==> src/rtl/fir_pkg.sv <==
// Shared definitions for the FIR datapath and its coefficient controller:
// controller state encodings and the flat coeff bus packing helper.
package fir_pkg;

    localparam logic [1:0] ST_IDLE    = 2'd0;
    localparam logic [1:0] ST_PENDING = 2'd1;
    localparam logic [1:0] ST_FLUSH   = 2'd2;

    // Tap i of a flat coefficient bus occupies [coeff_lsb(i, W) +: W].
    function automatic int coeff_lsb(input int tap, input int width);
        return tap * width;
    endfunction

endpackage

==> src/rtl/fir_coeff_bank.sv <==
// Dual coefficient register bank: writable shadow copy plus an active copy
// that is loaded from the shadow, all taps at once, on a swap strobe.
module fir_coeff_bank
    import fir_pkg::*;
#(
    parameter int NUM_TAPS    = 4,
    parameter int COEFF_WIDTH = 8,
    parameter int ADDR_WIDTH  = $clog2(NUM_TAPS)
) (
    input  logic                            clk,
    input  logic                            rst,
    input  logic                            wr_en,
    input  logic [ADDR_WIDTH-1:0]           wr_addr,
    input  logic [COEFF_WIDTH-1:0]          wr_data,
    input  logic                            swap,
    output logic [NUM_TAPS*COEFF_WIDTH-1:0] coeff
);

    // Addresses beyond the last tap match no tap, so such writes vanish here.
    generate
        for (genvar gi = 0; gi < NUM_TAPS; gi++) begin : g_tap
            logic [COEFF_WIDTH-1:0] shadow_reg;
            logic [COEFF_WIDTH-1:0] active_reg;

            always_ff @(posedge clk) begin
                if (rst) begin
                    shadow_reg <= '0;
                    active_reg <= '0;
                end else begin
                    if (wr_en && (wr_addr == ADDR_WIDTH'(gi))) begin
                        shadow_reg <= wr_data;
                    end
                    if (swap) begin
                        active_reg <= shadow_reg;
                    end
                end
            end

            assign coeff[coeff_lsb(gi, COEFF_WIDTH) +: COEFF_WIDTH] = active_reg;
        end
    endgenerate

endmodule

==> src/rtl/fir_coeff_ctrl.sv <==
// Run-time FIR coefficient controller: shadow writes, sample-aligned commit
// into the active bank, delay-line clear and a settle countdown.
module fir_coeff_ctrl
    import fir_pkg::*;
#(
    parameter int NUM_TAPS    = 4,
    parameter int COEFF_WIDTH = 8,
    localparam int ADDR_WIDTH = $clog2(NUM_TAPS)
) (
    input  logic                            clk,
    input  logic                            rst,
    input  logic                            wr_valid,
    output logic                            wr_ready,
    input  logic [ADDR_WIDTH-1:0]           wr_addr,
    input  logic [COEFF_WIDTH-1:0]          wr_data,
    output logic                            wr_err,
    input  logic                            commit,
    input  logic                            sample_en,
    output logic [NUM_TAPS*COEFF_WIDTH-1:0] coeff,
    output logic                            fir_clr,
    output logic                            busy,
    output logic                            settled
);

    logic [1:0]            state_reg;
    logic [1:0]            state_next;
    logic [ADDR_WIDTH-1:0] flush_cnt_reg;
    logic                  fir_clr_reg;
    logic                  wr_err_reg;
    logic                  settled_reg;

    logic wr_accept;
    logic wr_out_of_range;
    logic commit_accept;
    logic swap;
    logic flush_step;
    logic flush_done;

    assign wr_ready        = (state_reg == ST_IDLE);
    assign busy            = (state_reg != ST_IDLE);
    assign wr_accept       = wr_valid && wr_ready;
    assign wr_out_of_range = ({1'b0, wr_addr} >= (ADDR_WIDTH + 1)'(NUM_TAPS));
    assign commit_accept   = commit && (state_reg == ST_IDLE);
    assign swap            = (state_reg == ST_PENDING) && sample_en;
    assign flush_step      = (state_reg == ST_FLUSH) && sample_en;
    assign flush_done      = flush_step && (flush_cnt_reg == '0);

    always_comb begin
        state_next = state_reg;
        case (state_reg)
            ST_IDLE:    if (commit_accept) state_next = ST_PENDING;
            ST_PENDING: if (swap)          state_next = ST_FLUSH;
            ST_FLUSH:   if (flush_done)    state_next = ST_IDLE;
            default:                       state_next = ST_IDLE;
        endcase
    end

    always_ff @(posedge clk) begin
        if (rst) begin
            state_reg     <= ST_IDLE;
            flush_cnt_reg <= '0;
            fir_clr_reg   <= 1'b0;
            wr_err_reg    <= 1'b0;
            settled_reg   <= 1'b0;
        end else begin
            state_reg   <= state_next;
            fir_clr_reg <= swap;
            wr_err_reg  <= wr_accept && wr_out_of_range;

            // NUM_TAPS sample_en pulses in FLUSH refill the delay line.
            if (swap) begin
                flush_cnt_reg <= ADDR_WIDTH'(NUM_TAPS - 1);
            end else if (flush_step && !flush_done) begin
                flush_cnt_reg <= flush_cnt_reg - ADDR_WIDTH'(1);
            end

            if (commit_accept) begin
                settled_reg <= 1'b0;
            end else if (flush_done) begin
                settled_reg <= 1'b1;
            end
        end
    end

    assign fir_clr = fir_clr_reg;
    assign wr_err  = wr_err_reg;
    assign settled = settled_reg;

    fir_coeff_bank #(
        .NUM_TAPS   (NUM_TAPS),
        .COEFF_WIDTH(COEFF_WIDTH),
        .ADDR_WIDTH (ADDR_WIDTH)
    ) u_bank (
        .clk    (clk),
        .rst    (rst),
        .wr_en  (wr_accept),
        .wr_addr(wr_addr),
        .wr_data(wr_data),
        .swap   (swap),
        .coeff  (coeff)
    );

endmodule
==> config.mk <==
export PLATFORM = ihp-sg13g2
export DESIGN_NAME = fir_coeff_ctrl
export DESIGN_NICKNAME = d
export VERILOG_FILES = /design/src/rtl/fir_pkg.sv /design/src/rtl/fir_coeff_bank.sv /design/src/rtl/fir_coeff_ctrl.sv
export SDC_FILE = /design/constraint.sdc
export NUM_CORES = 1
export LEC_CHECK = 0
export ABC_AREA = 1
export BUFFER_PORTS_ARGS = -buffer_cell sg13g2_buf_2
export CORE_ASPECT_RATIO = 0.6
export CORE_MARGIN = 25
export CORE_UTILIZATION = 35
export CTS_CLUSTER_DIAMETER = 30
export DETAILED_ROUTE_END_ITERATION = 8
export SKIP_LAST_GASP = 1
export SYNTH_ARGS = -nofsm -noshare
export SYNTH_HDL_FRONTEND = slang
export SYNTH_SLANG_ARGS = --single-unit
==> constraint.sdc <==
create_clock -name clk -period 0.8 [get_ports clk]
set_input_delay 0.08 -clock clk [delete_from_list [all_inputs] [get_ports clk]]
set_output_delay 0.08 -clock clk [all_outputs]
set_load 0.005 [all_outputs]
=== Word-level counts from Yosys, hierarchy flattened ===
Cells that the tools add are included.

* Output and inout port bits: 37
* Register bits after elaboration: 70
* Input port bits: 15
* Logic and storage cells: 45

* Reductions and logical operators: 18
* Mux-type cells: 6
* $add $sub $neg: 1
* Eq/ne operators: 8

{| class="wikitable"
|+ Operators with widths
! cell !! number
|-
| $logic_and 1x1->1 || 10
|-
| $mux 2 || 5
|-
| $eq 2x2->1 const B || 3
|-
| $logic_not 2->1 || 3
|-
| $pmux 2 s3 || 1
|-
| $eq 2x1->1 const B || 2
|-
| $ne 2x2->1 const B || 2
|-
| $reduce_bool 2->1 || 2
|-
| $reduce_and 3->1 || 1
|-
| $ne 2x1->1 const B || 1
|-
| $reduce_or 2->1 || 1
|-
| $sub 2x1->2 const B || 1
|-
| $logic_not 1->1 || 1
|}

=== Longest topological paths before layout ===
Gate-level depths: netlist of run 1.

* Depth after elaboration: 7
* Depth in mapped cells: 8
* Gate-level depth less buffers: 6

=== Cells and area by module ===
A second synthesis of run 1 with hierarchy kept.

* Cell total of the unflattened synthesis: 365
* Area total of the unflattened synthesis: 5,751.6 um^2

{| class="wikitable"
|+ Modules (own cells, without submodules)
! module !! instances !! area an instance (um^2) !! cells each
|-
| fir_coeff_bank || 1 || 5,183.7 || 325
|-
| fir_coeff_ctrl || 1 || 567.9 || 40
|}

=== Least setup slack after synthesis of run 1 ===
Ideal clock, no wire load.

* Path kind: reg2reg
* Start: reg state_reg[1]
* End: reg u_bank.g_tap[0].shadow_reg[0]
* Setup slack: -0.038 ns
* Cell stages (with the launch flop): 5
* Library setup time: 0.118 ns
* Arrival time: 0.720 ns
* Cell sequence: dfrbpq_1 -> nor3_2 -> buf_8 -> nand4_1 -> nor2b_1

* Cells in the longest elaborated chain, start to end: 3

{| class="wikitable"
|+ Ends and longest elaborated chain
! what !! RTL line !! text
|-
| from (decl) || fir_coeff_ctrl.sv:25 || <nowiki>logic [1:0] state_reg;</nowiki>
|-
| from (signal assigned) || fir_coeff_ctrl.sv:66 || <nowiki>state_reg <= state_next;</nowiki>
|-
| $logic_not 2->1 || fir_coeff_ctrl.sv:39 || <nowiki>assign wr_ready = (state_reg == ST_IDLE);</nowiki>
|-
| $logic_and 1x1->1 || fir_coeff_ctrl.sv:41 || <nowiki>assign wr_accept = wr_valid && wr_ready;</nowiki>
|-
| $logic_and 1x1->1 || fir_coeff_bank.sv:30 || <nowiki>if (wr_en && (wr_addr == ADDR_WIDTH'(gi))) begin</nowiki>
|-
| to (signal assigned) || fir_coeff_bank.sv:31 || <nowiki>shadow_reg <= wr_data;</nowiki>
|-
| to (decl) || fir_coeff_bank.sv:22 || <nowiki>logic [COEFF_WIDTH-1:0] shadow_reg;</nowiki>
|}

Every way passes these cells.
A chain may end at the register's enable or synchronous reset.

=== Worst setup path in the final report of run 1 ===
* Start: reg state_reg[0]
* End: reg u_bank.g_tap[0].active_reg[4]

* Cells in the longest elaborated chain, start to end: 2

{| class="wikitable"
|+ Ends and longest elaborated chain
! what !! RTL line !! text
|-
| $eq 2x1->1 || fir_coeff_ctrl.sv:44 || <nowiki>assign swap = (state_reg == ST_PENDING) && sample_en;</nowiki>
|-
| $logic_and 1x1->1 || fir_coeff_ctrl.sv:44 ||
|-
| to (signal assigned) || fir_coeff_bank.sv:34 || <nowiki>active_reg <= shadow_reg;</nowiki>
|-
| to (decl) || fir_coeff_bank.sv:23 || <nowiki>logic [COEFF_WIDTH-1:0] active_reg;</nowiki>
|}

Every way passes these cells.

==> impl_metrics.toml, run 1 <==
[synthesis]
synthTopCellsByCount = "70 x dfrbpq_1, 70 x nand2_1, 46 x inv_1"
avgSynthCellArea_um2 = 16.4
yosysTopAreaCell = "dfrbpq_1"
synth_cell_types = 20
synthCells = 369
synth_comb_area_leader = "simple AND/OR/NAND/NOR gates"
synth_ff_type = "dfrbpq_1"
ys_warn_count = 1
synth.mux.area_fraction_pct = 0
synth.area.top_cells = "dfrbpq_1 57%, nand2_1 8.4%, nand4_1 6.5%, a21oi_1 5.7%, o21ai_1 5.0%"
synth_compound_area_share_pct = 10.7
netlist_area_um2 = 6030
ys_seq_elements = 70
synth-simple-area-share_pct = 21.2
yosysTopAreaCellShare_pct = 56.8
yosysSeqAreaShare_pct = 56.8
synth_xor_area_share_pct = 0

[place]
place_area_um2 = 7370
gp_congestion = 0.512
pre_cts_slack_ns = -0.260
io_buffers = 50
detailed_place_hpwl_um = 9610
dp_cells = 520

[sta]
rsz0062_at_grt = "yes"
clock_skew_ns = 0.0138
drv_slew = 0
max_freq_mhz = 1010
max_slew_margin_pct = 93.0
period_minus_slack_ns = 0.993
drv_fanout = 1
worst_pin_slew_ns = 0.176
setup_ws_ns = -0.193
finalSetupViolCount = 67
hold_violations = 0
min_period_over_period_pct = 124

[floorplan]
initial_core_util_pct = 36.3
core.rowCount = 26
die_h_um = 152
nWellTaps = 0
dieArea_um2 = 33300
ios = 52
chipWidth_um = 220
core-area_um2 = 16600

[global_routing]
grt_pass1_wl_um = 19600
grt_usage_pct = 5.30
grt_max_degree = 17
antenna_found_initial = 0
grt_pass1_vias = 3032
overflow = 0

[setup_path]
crit_arrival_ns = 1.17
start_kind = "flop"
crit_type = "flop to flop"
r2r-start = "state_reg[0]"
regToRegSetupSlack_ns = -0.19
critical_path.endpoint_type = "flop"
worst-r2r-cell-count = 10
crit_fanout = 7
cp.required_ns = 0.97
r2r-end = "u_bank.g_tap[0].active_reg[4]"

[cts]
cts_num_sinks = 70
cts_made_buffers = 17
cts_tree = "done"
clk_pin_slew_ns = 0.03
clock_path_buffers = 2
insertion_delay_ns = 0.30
cts_root_buffer = "buf_8"
htree_levels = 4

[pwr]
p_leak_nw = 551
powerDensity_nw_per_um2 = 1160
ir_drop_mv = 19.2
finalPower_mw = 10.3

[hold_path]
hp-class = "primary input to flop"
hold_depth = 4
hp-start = "sample_en"
worstHoldEndpoint = "state_reg[0]"

[job]
maxCapViolCount = 0

[drt]
finalWirelength_um = 12900
ant_nets = 0
via_count = 2781
route.detailed.wl_per_inst_um = 22.4
first_pass_iters = 4
drc = 0
vias_per_cell = 4.84
drtIter0Drc = 138

[cells_and_area]
layout.nets = 577
design_area_um2 = 8890
drive_above_1_share_pct = 27.0
num_antenna_cells = 0
fin_cells = 575
area_growth_pct = 47.2

[run_status]
violations = "fanout limit, setup timing"
status = "finished with violations"
## cells in the final DEF (no fill, tap or decap)
cell	synthesis	final
inv_2	4	3
nand2_1	70	46
nand2_2	1	25
buf_1	4	39
a21oi_1	38	34
o21ai_1	33	33
buf_2	13	63
nand4_1	36	36
inv_4	1	3
nor3_2	1	1
tielo	1	1
dlygate4sd3_1	0	2
tiehi	1	70
dfrbpq_2	0	2
a21oi_2	0	4
nor2_2	2	3
buf_16	0	24
nor2_1	4	3
buf_8	8	20
buf_4	3	7
nand3_1	1	1
inv_1	46	55
nor2b_1	32	32
dfrbpq_1	70	68
## layout make-up
class                      count  area [um2]
clock buffer                  22         786
clock inverter                10        54.4
fill                         943        7720
inverter                      51         299
multi-input combinational    218        2030
sequential                    70        3430
tie                           71         515
timing repair buffer         133        1760
## worst max-delay path, stage by stage (launching register included)
cell and delay (ns):
dfrbpq_2 0.20, inv_2 0.04, nor2_2 0.07, nand2_2 0.08, inv_4 0.06, buf_16 0.09, buf_16 0.07, buf_16 0.06
buf_2 0.07, o21ai_1 0.05, a21oi_1 0.08
## stage by stage
step | hold WS (ns) | util [%] | setup TNS, ns
floorplan | 0.133 | - | -0.337
global placement | 0.241 | 44.3 | -2.27
detailed placement | 0.245 | 44.4 | -3.92
CTS | 0.0364 | 52.1 | -5.01
global route | 0.0417 | 53.5 | -9.34
finish | 0.0478 | 53.5 | -6.62
## report_power, final
part	switching, mW	internal (mW)
Combinational	0.435	0.445
Sequential	0.0501	4.98
Clock	1.28	3.10
## worst max path at each step
stage	startpoint	to	slack (ns)
floorplan	state_reg[0]	u_bank.g_tap[0].shadow_reg[0]	-0.01
detailed placement	state_reg[0]	u_bank.g_tap[0].active_reg[4]	-0.26
CTS	state_reg[0]	u_bank.g_tap[2].shadow_reg[4]	-0.12
finish	state_reg[0]	u_bank.g_tap[0].active_reg[4]	-0.19
global placement	state_reg[0]	u_bank.g_tap[1].active_reg[4]	-0.11
global route	state_reg[0]	u_bank.g_tap[2].active_reg[1]	-0.21
## per-layer routing
| layer | share of wire [%] | vias to the layer above | routed length (um) | GRT usage, % |
|---|---|---|---|---|
| Metal1 | - | 1585 | - | - |
| Metal2 | 50 | 1167 | 6390 | 11.4 |
| Metal3 | 49 | 27 | 6350 | 9.90 |
| Metal4 | 0.85 | 2 | 109 | 0 |
| Metal5 | 0.12 | - | 15 | 0 |
## timing repair
action,4_1_cts,5_1_grt
endpoints found under the setup margin,60,72
hold buffers,2,0
pin swaps,3,7
setup buffers,16,14
gates resized for setup,42,31
cloned,0,0
endpoints found under the hold margin,5,0
## cells by family (layout without fill, tap and decap cells)
| group | count (synthesis) | count (layout) |
|---|---|---|
| AO/OA/AOI/OAI | 71 | 71 |
| AND/OR/NAND/NOR | 147 | 147 |
| buffers and inverters | 79 | 216 |
| flip-flops | 70 | 70 |
| other | 2 | 71 |
Power figures use the tool's default switching activity.
==> run 2: changes to the inputs <==
--- a/config.mk
+++ b/config.mk
@@ -6,10 +6,12 @@
 export NUM_CORES = 1
 export LEC_CHECK = 0
 export ABC_AREA = 1
+export ABC_CLOCK_PERIOD_IN_PS = 1220
 export BUFFER_PORTS_ARGS = -buffer_cell sg13g2_buf_2
 export CORE_ASPECT_RATIO = 0.6
 export CORE_MARGIN = 25
 export CORE_UTILIZATION = 35
+export CTS_BUF_LIST = sg13g2_buf_16
 export CTS_CLUSTER_DIAMETER = 30
 export DETAILED_ROUTE_END_ITERATION = 8
 export SKIP_LAST_GASP = 1
==> constraint.sdc (replaced) <==
create_clock -name clk -period 1.22 [get_ports clk]
set_input_delay 0.122 -clock clk [delete_from_list [all_inputs] [get_ports clk]]
set_output_delay 0.122 -clock clk [all_outputs]
set_load 0.005 [all_outputs]
==> impl_metrics.toml, run 2 (synthesis results as in run 1) <==
[floorplan]
initial_core_util_pct = 36.3
chipWidth_um = 220
core-area_um2 = 16600
dieArea_um2 = 33300
core.rowCount = 26
die_h_um = 152
ios = 52
nWellTaps = 0

[setup_path]
crit_fanout = 8
path_cells = "inv_2 -> nor2_2 -> nand2_2 -> inv_2 -> buf_1 -> buf_1 -> o21ai_1 -> a21oi_1"
start_kind = "flop"
critical_path.endpoint_type = "flop"
crit_path_start = "state_reg[0]"
r2r-start = "state_reg[0]"
r2r-end = "u_bank.g_tap[1].active_reg[3]"
crit_end = "u_bank.g_tap[1].active_reg[3]"
path_buf_inv = 4
regToRegSetupSlack_ns = 0.12
worst-r2r-cell-count = 8
crit_type = "flop to flop"
cp.required_ns = 1.31
crit_arrival_ns = 1.19
crit_cells = 8
critPathSlowestCell = "dfrbpq_1"
critPathMaxStageDelay_ns = 0.22
crit_family = "buffers and inverters"

[pwr]
p_leak_nw = 592
finalPower_mw = 6.53
ir_drop_mv = 14.0
powerDensity_nw_per_um2 = 837

[cts]
cts_num_sinks = 70
cts_setup_buffers = 0
htree_levels = 4
cts_resized = 0
insertion_delay_ns = 0.21
clock_path_buffers = 2
cts_made_buffers = 17
cts_hold_buf = 0
cts_tree = "done"
cts_root_buffer = "buf_16"
clk_pin_slew_ns = 0.02

[job]
maxCapViolCount = 0

[cells_and_area]
final_cell_mix = "70 x nand2_1, 70 x dfrbpq_1, 70 x tiehi"
num_antenna_cells = 0
fin_cells = 534
drive_above_1_share_pct = 15.5
area_growth_pct = 29.3
num-fill-cells = 1013
layout.nets = 541

[hold_path]
hp-class = "primary input to flop"
hold_depth = 2

[sta]
drv_fanout = 1
hold_violations = 0
finalSetupViolCount = 0
rsz0062_at_grt = "no"
period_minus_slack_ns = 1.10
drv_slew = 0
worst_pin_slew_ns = 0.211
max_slew_margin_pct = 91.6
finalSetupTns_ns = 0
clock_skew_ns = 0.00729
fin_hold_ws_ns = 0.0631
min_period_over_period_pct = 90.1
max_freq_mhz = 910

[run_status]
violations = "fanout limit"
status = "finished with violations"

[global_routing]
grt_usage_pct = 5.10
grt_pass1_vias = 2941
grt_max_degree = 17
grt_pass1_wl_um = 19100
overflow = 0
antenna_found_initial = 0

[drt]
ant_nets = 0
vias_per_cell = 5.15
drc = 0
via_count = 2748
drtIter0Drc = 125
route.detailed.wl_per_inst_um = 22.8
first_pass_iters = 4
finalWirelength_um = 12100

[place]
dp_cells = 507
gp_congestion = 0.511
io_buffers = 50
detailed_place_hpwl_um = 9660
run 2: per-layer routing:
metal / vias to the layer above / wire length, um / share of wire [%] / track usage [%]
Metal1: 1504 / - / - / -
Metal2: 1220 / 5960 / 49 / 11.2
Metal3: 24 / 6110 / 50 / 9.37
Metal4: 0 / 85 / 0.70 / 0
Metal5: - / 0 / 0 / 0
run 2: worst min path at each step:
| stage | end | startpoint | slack [ns] |
|---|---|---|---|
| finish | flush_cnt_reg[0] | rst | 0.06 |
| global route | flush_cnt_reg[0] | rst | 0.05 |
| CTS | flush_cnt_reg[0] | rst | 0.04 |
| detailed placement | settled | settled | 0.28 |
| global placement | settled | settled | 0.28 |
| floorplan | flush_cnt_reg[0] | rst | 0.17 |
run 2: where the power goes:
| group | total, mW | switching, mW | internal [mW] |
|---|---|---|---|
| clock | 2.84 | 0.811 | 2.03 |
| sequential | 3.30 | 0.0333 | 3.27 |
| combinational | 0.385 | 0.242 | 0.143 |
run 2: stage by stage:
stage               setup WS, ns  cell area, um2  util, %
floorplan                  0.382            6540        -
global placement           0.169            6980     42.0
detailed placement         0.144            6980     42.0
CTS                        0.148            7800     47.0
global route              0.0409            7800     47.0
finish                     0.121            7800     47.0
run 2: layout make-up:
type	count	area (um2)	area share, %
Clock buffer	17	771	9.88
Inverter	51	290	3.72
Tie cell	71	515	6.60
Timing Repair Buffer	97	822	10.5
Multi-Input combinational cell	218	1920	24.6
Clock inverter	10	54.4	0.698
Sequential cell	70	3430	43.9
==> run 3: changes to the inputs <==
--- a/config.mk
+++ b/config.mk
@@ -9,11 +9,12 @@
 export ABC_CLOCK_PERIOD_IN_PS = 1220
 export BUFFER_PORTS_ARGS = -buffer_cell sg13g2_buf_2
 export CORE_ASPECT_RATIO = 0.6
-export CORE_MARGIN = 25
+export CORE_MARGIN = 20
 export CORE_UTILIZATION = 35
 export CTS_BUF_LIST = sg13g2_buf_16
 export CTS_CLUSTER_DIAMETER = 30
 export DETAILED_ROUTE_END_ITERATION = 8
+export PLACE_DENSITY = 0.63
 export SKIP_LAST_GASP = 1
 export SYNTH_ARGS = -nofsm -noshare
 export SYNTH_HDL_FRONTEND = slang
==> impl_metrics.toml, run 3 (synthesis results as in run 1) <==
[cts]
cts_hold_buf = 0
clk_pin_slew_ns = 0.02
htree_levels = 4
cts_made_buffers = 17
cts_root_buffer = "buf_16"
insertion_delay_ns = 0.21
cts_setup_buffers = 0
cts_resized = 0
clock_path_buffers = 2
cts_tree = "done"
cts_num_sinks = 70

[global_routing]
grt_pass1_wl_um = 17900
grt_pass1_vias = 2882
overflow = 0
antenna_found_initial = 0
grt_max_degree = 17
grt_usage_pct = 5.47

[drt]
dr_wl_metal3_um = 6170
route.detailed.wl_per_inst_um = 21.6
drc = 0
finalWirelength_um = 11500
wl_metal2_um = 5160
ant_nets = 0
wl_metal4_um = 147
via_count = 2646
first_pass_iters = 4
drtIter0Drc = 117
vias_per_cell = 4.97

[setup_path]
crit_fanout = 7
critical_path.endpoint_type = "flop"
crit_type = "flop to flop"
crit_arrival_ns = 1.17
cp.required_ns = 1.30
start_kind = "flop"

[place]
gp_congestion = 0.523
detailed_place_hpwl_um = 9120
io_buffers = 50

[sta]
drv_fanout = 1
finalSetupViolCount = 0
rsz0062_at_grt = "no"
max_slew_margin_pct = 91.3
finalSetupTns_ns = 0
period_minus_slack_ns = 1.08
worst_pin_slew_ns = 0.218
hold_violations = 0
drv_slew = 0
min_period_over_period_pct = 88.8
clock_skew_ns = 0.00662
max_freq_mhz = 923

[floorplan]
core.rowCount = 26
die_h_um = 142
initial_core_util_pct = 36.3
chipWidth_um = 210
dieArea_um2 = 29700
nWellTaps = 0
ios = 52
core-area_um2 = 16600

[job]
maxCapViolCount = 0

[cells_and_area]
layout.nets = 539
final_util_pct = 47.0
drive_above_1_share_pct = 16.0
num_antenna_cells = 0
area_growth_pct = 29.4
final_cell_mix = "70 x nand2_1, 70 x dfrbpq_1, 70 x tiehi"

[hold_path]
hp-class = "primary input to flop"

[pwr]
powerDensity_nw_per_um2 = 836
ir_drop_mv = 15.8
p_leak_nw = 587

[run_status]
status = "finished with violations"
violations = "fanout limit"
==> run 3: path summary, 6_finish.rpt <==
path	slack [ns]	from	cells after the start	to
min reg2reg	0.29	u_bank.g_tap[3].shadow_reg[3]	2	u_bank.g_tap[3].active_reg[3]
max reg2reg	0.14	state_reg[0]	8	u_bank.g_tap[1].active_reg[2]
min	0.06	rst	2	flush_cnt_reg[0]
max	0.14	state_reg[0]	8	u_bank.g_tap[1].active_reg[2]
==> run 3: where the power goes <==
| part | switching [mW] | internal, mW |
|---|---|---|
| clock | 0.813 | 2.03 |
| sequential | 0.0322 | 3.27 |
| combinational | 0.236 | 0.145 |
| total | 1.08 | 5.44 |
==> run 3: layout make-up <==
type	count	area (um2)
clock inverter	10	54.4
sequential	70	3430
fill	1026	8800
timing repair buffer	95	826
inverter	51	290
clock buffer	17	771
multi-input combinational	218	1920
tie	71	515
==> run 3: per-stage QoR <==
| step | setup WS (ns) | hold slack (ns) | cells | instance area [um2] | power [mW] |
|---|---|---|---|---|---|
| floorplan | 0.382 | 0.175 | 438 | 6540 | 3.58 |
| global placement | 0.160 | 0.277 | 505 | 6980 | 3.70 |
| detailed placement | 0.144 | 0.274 | 505 | 6980 | 3.71 |
| CTS | 0.109 | 0.0303 | 532 | 7810 | 6.58 |
| global route | 0.0263 | 0.0391 | 532 | 7810 | 6.72 |
| finish | 0.137 | 0.0610 | 532 | 7810 | 6.53 |
==> run 3: critical path: stages, from the launching register on <==
cell and delay [ns]:
dfrbpq_1 0.22, inv_2 0.06, nor2_2 0.07, nand2_2 0.07, inv_2 0.10, buf_1 0.12, buf_1 0.15, o21ai_1 0.09
a21oi_1 0.07
==> run 3: routing by layer <==
metal	share of wire [%]	vias to the layer above	global-route usage, %
Metal5	0	-	0
Metal4	1.3	0	0.0619
Metal2	45	1120	10.9
Metal3	54	25	10.9
Metal1	-	1501	-
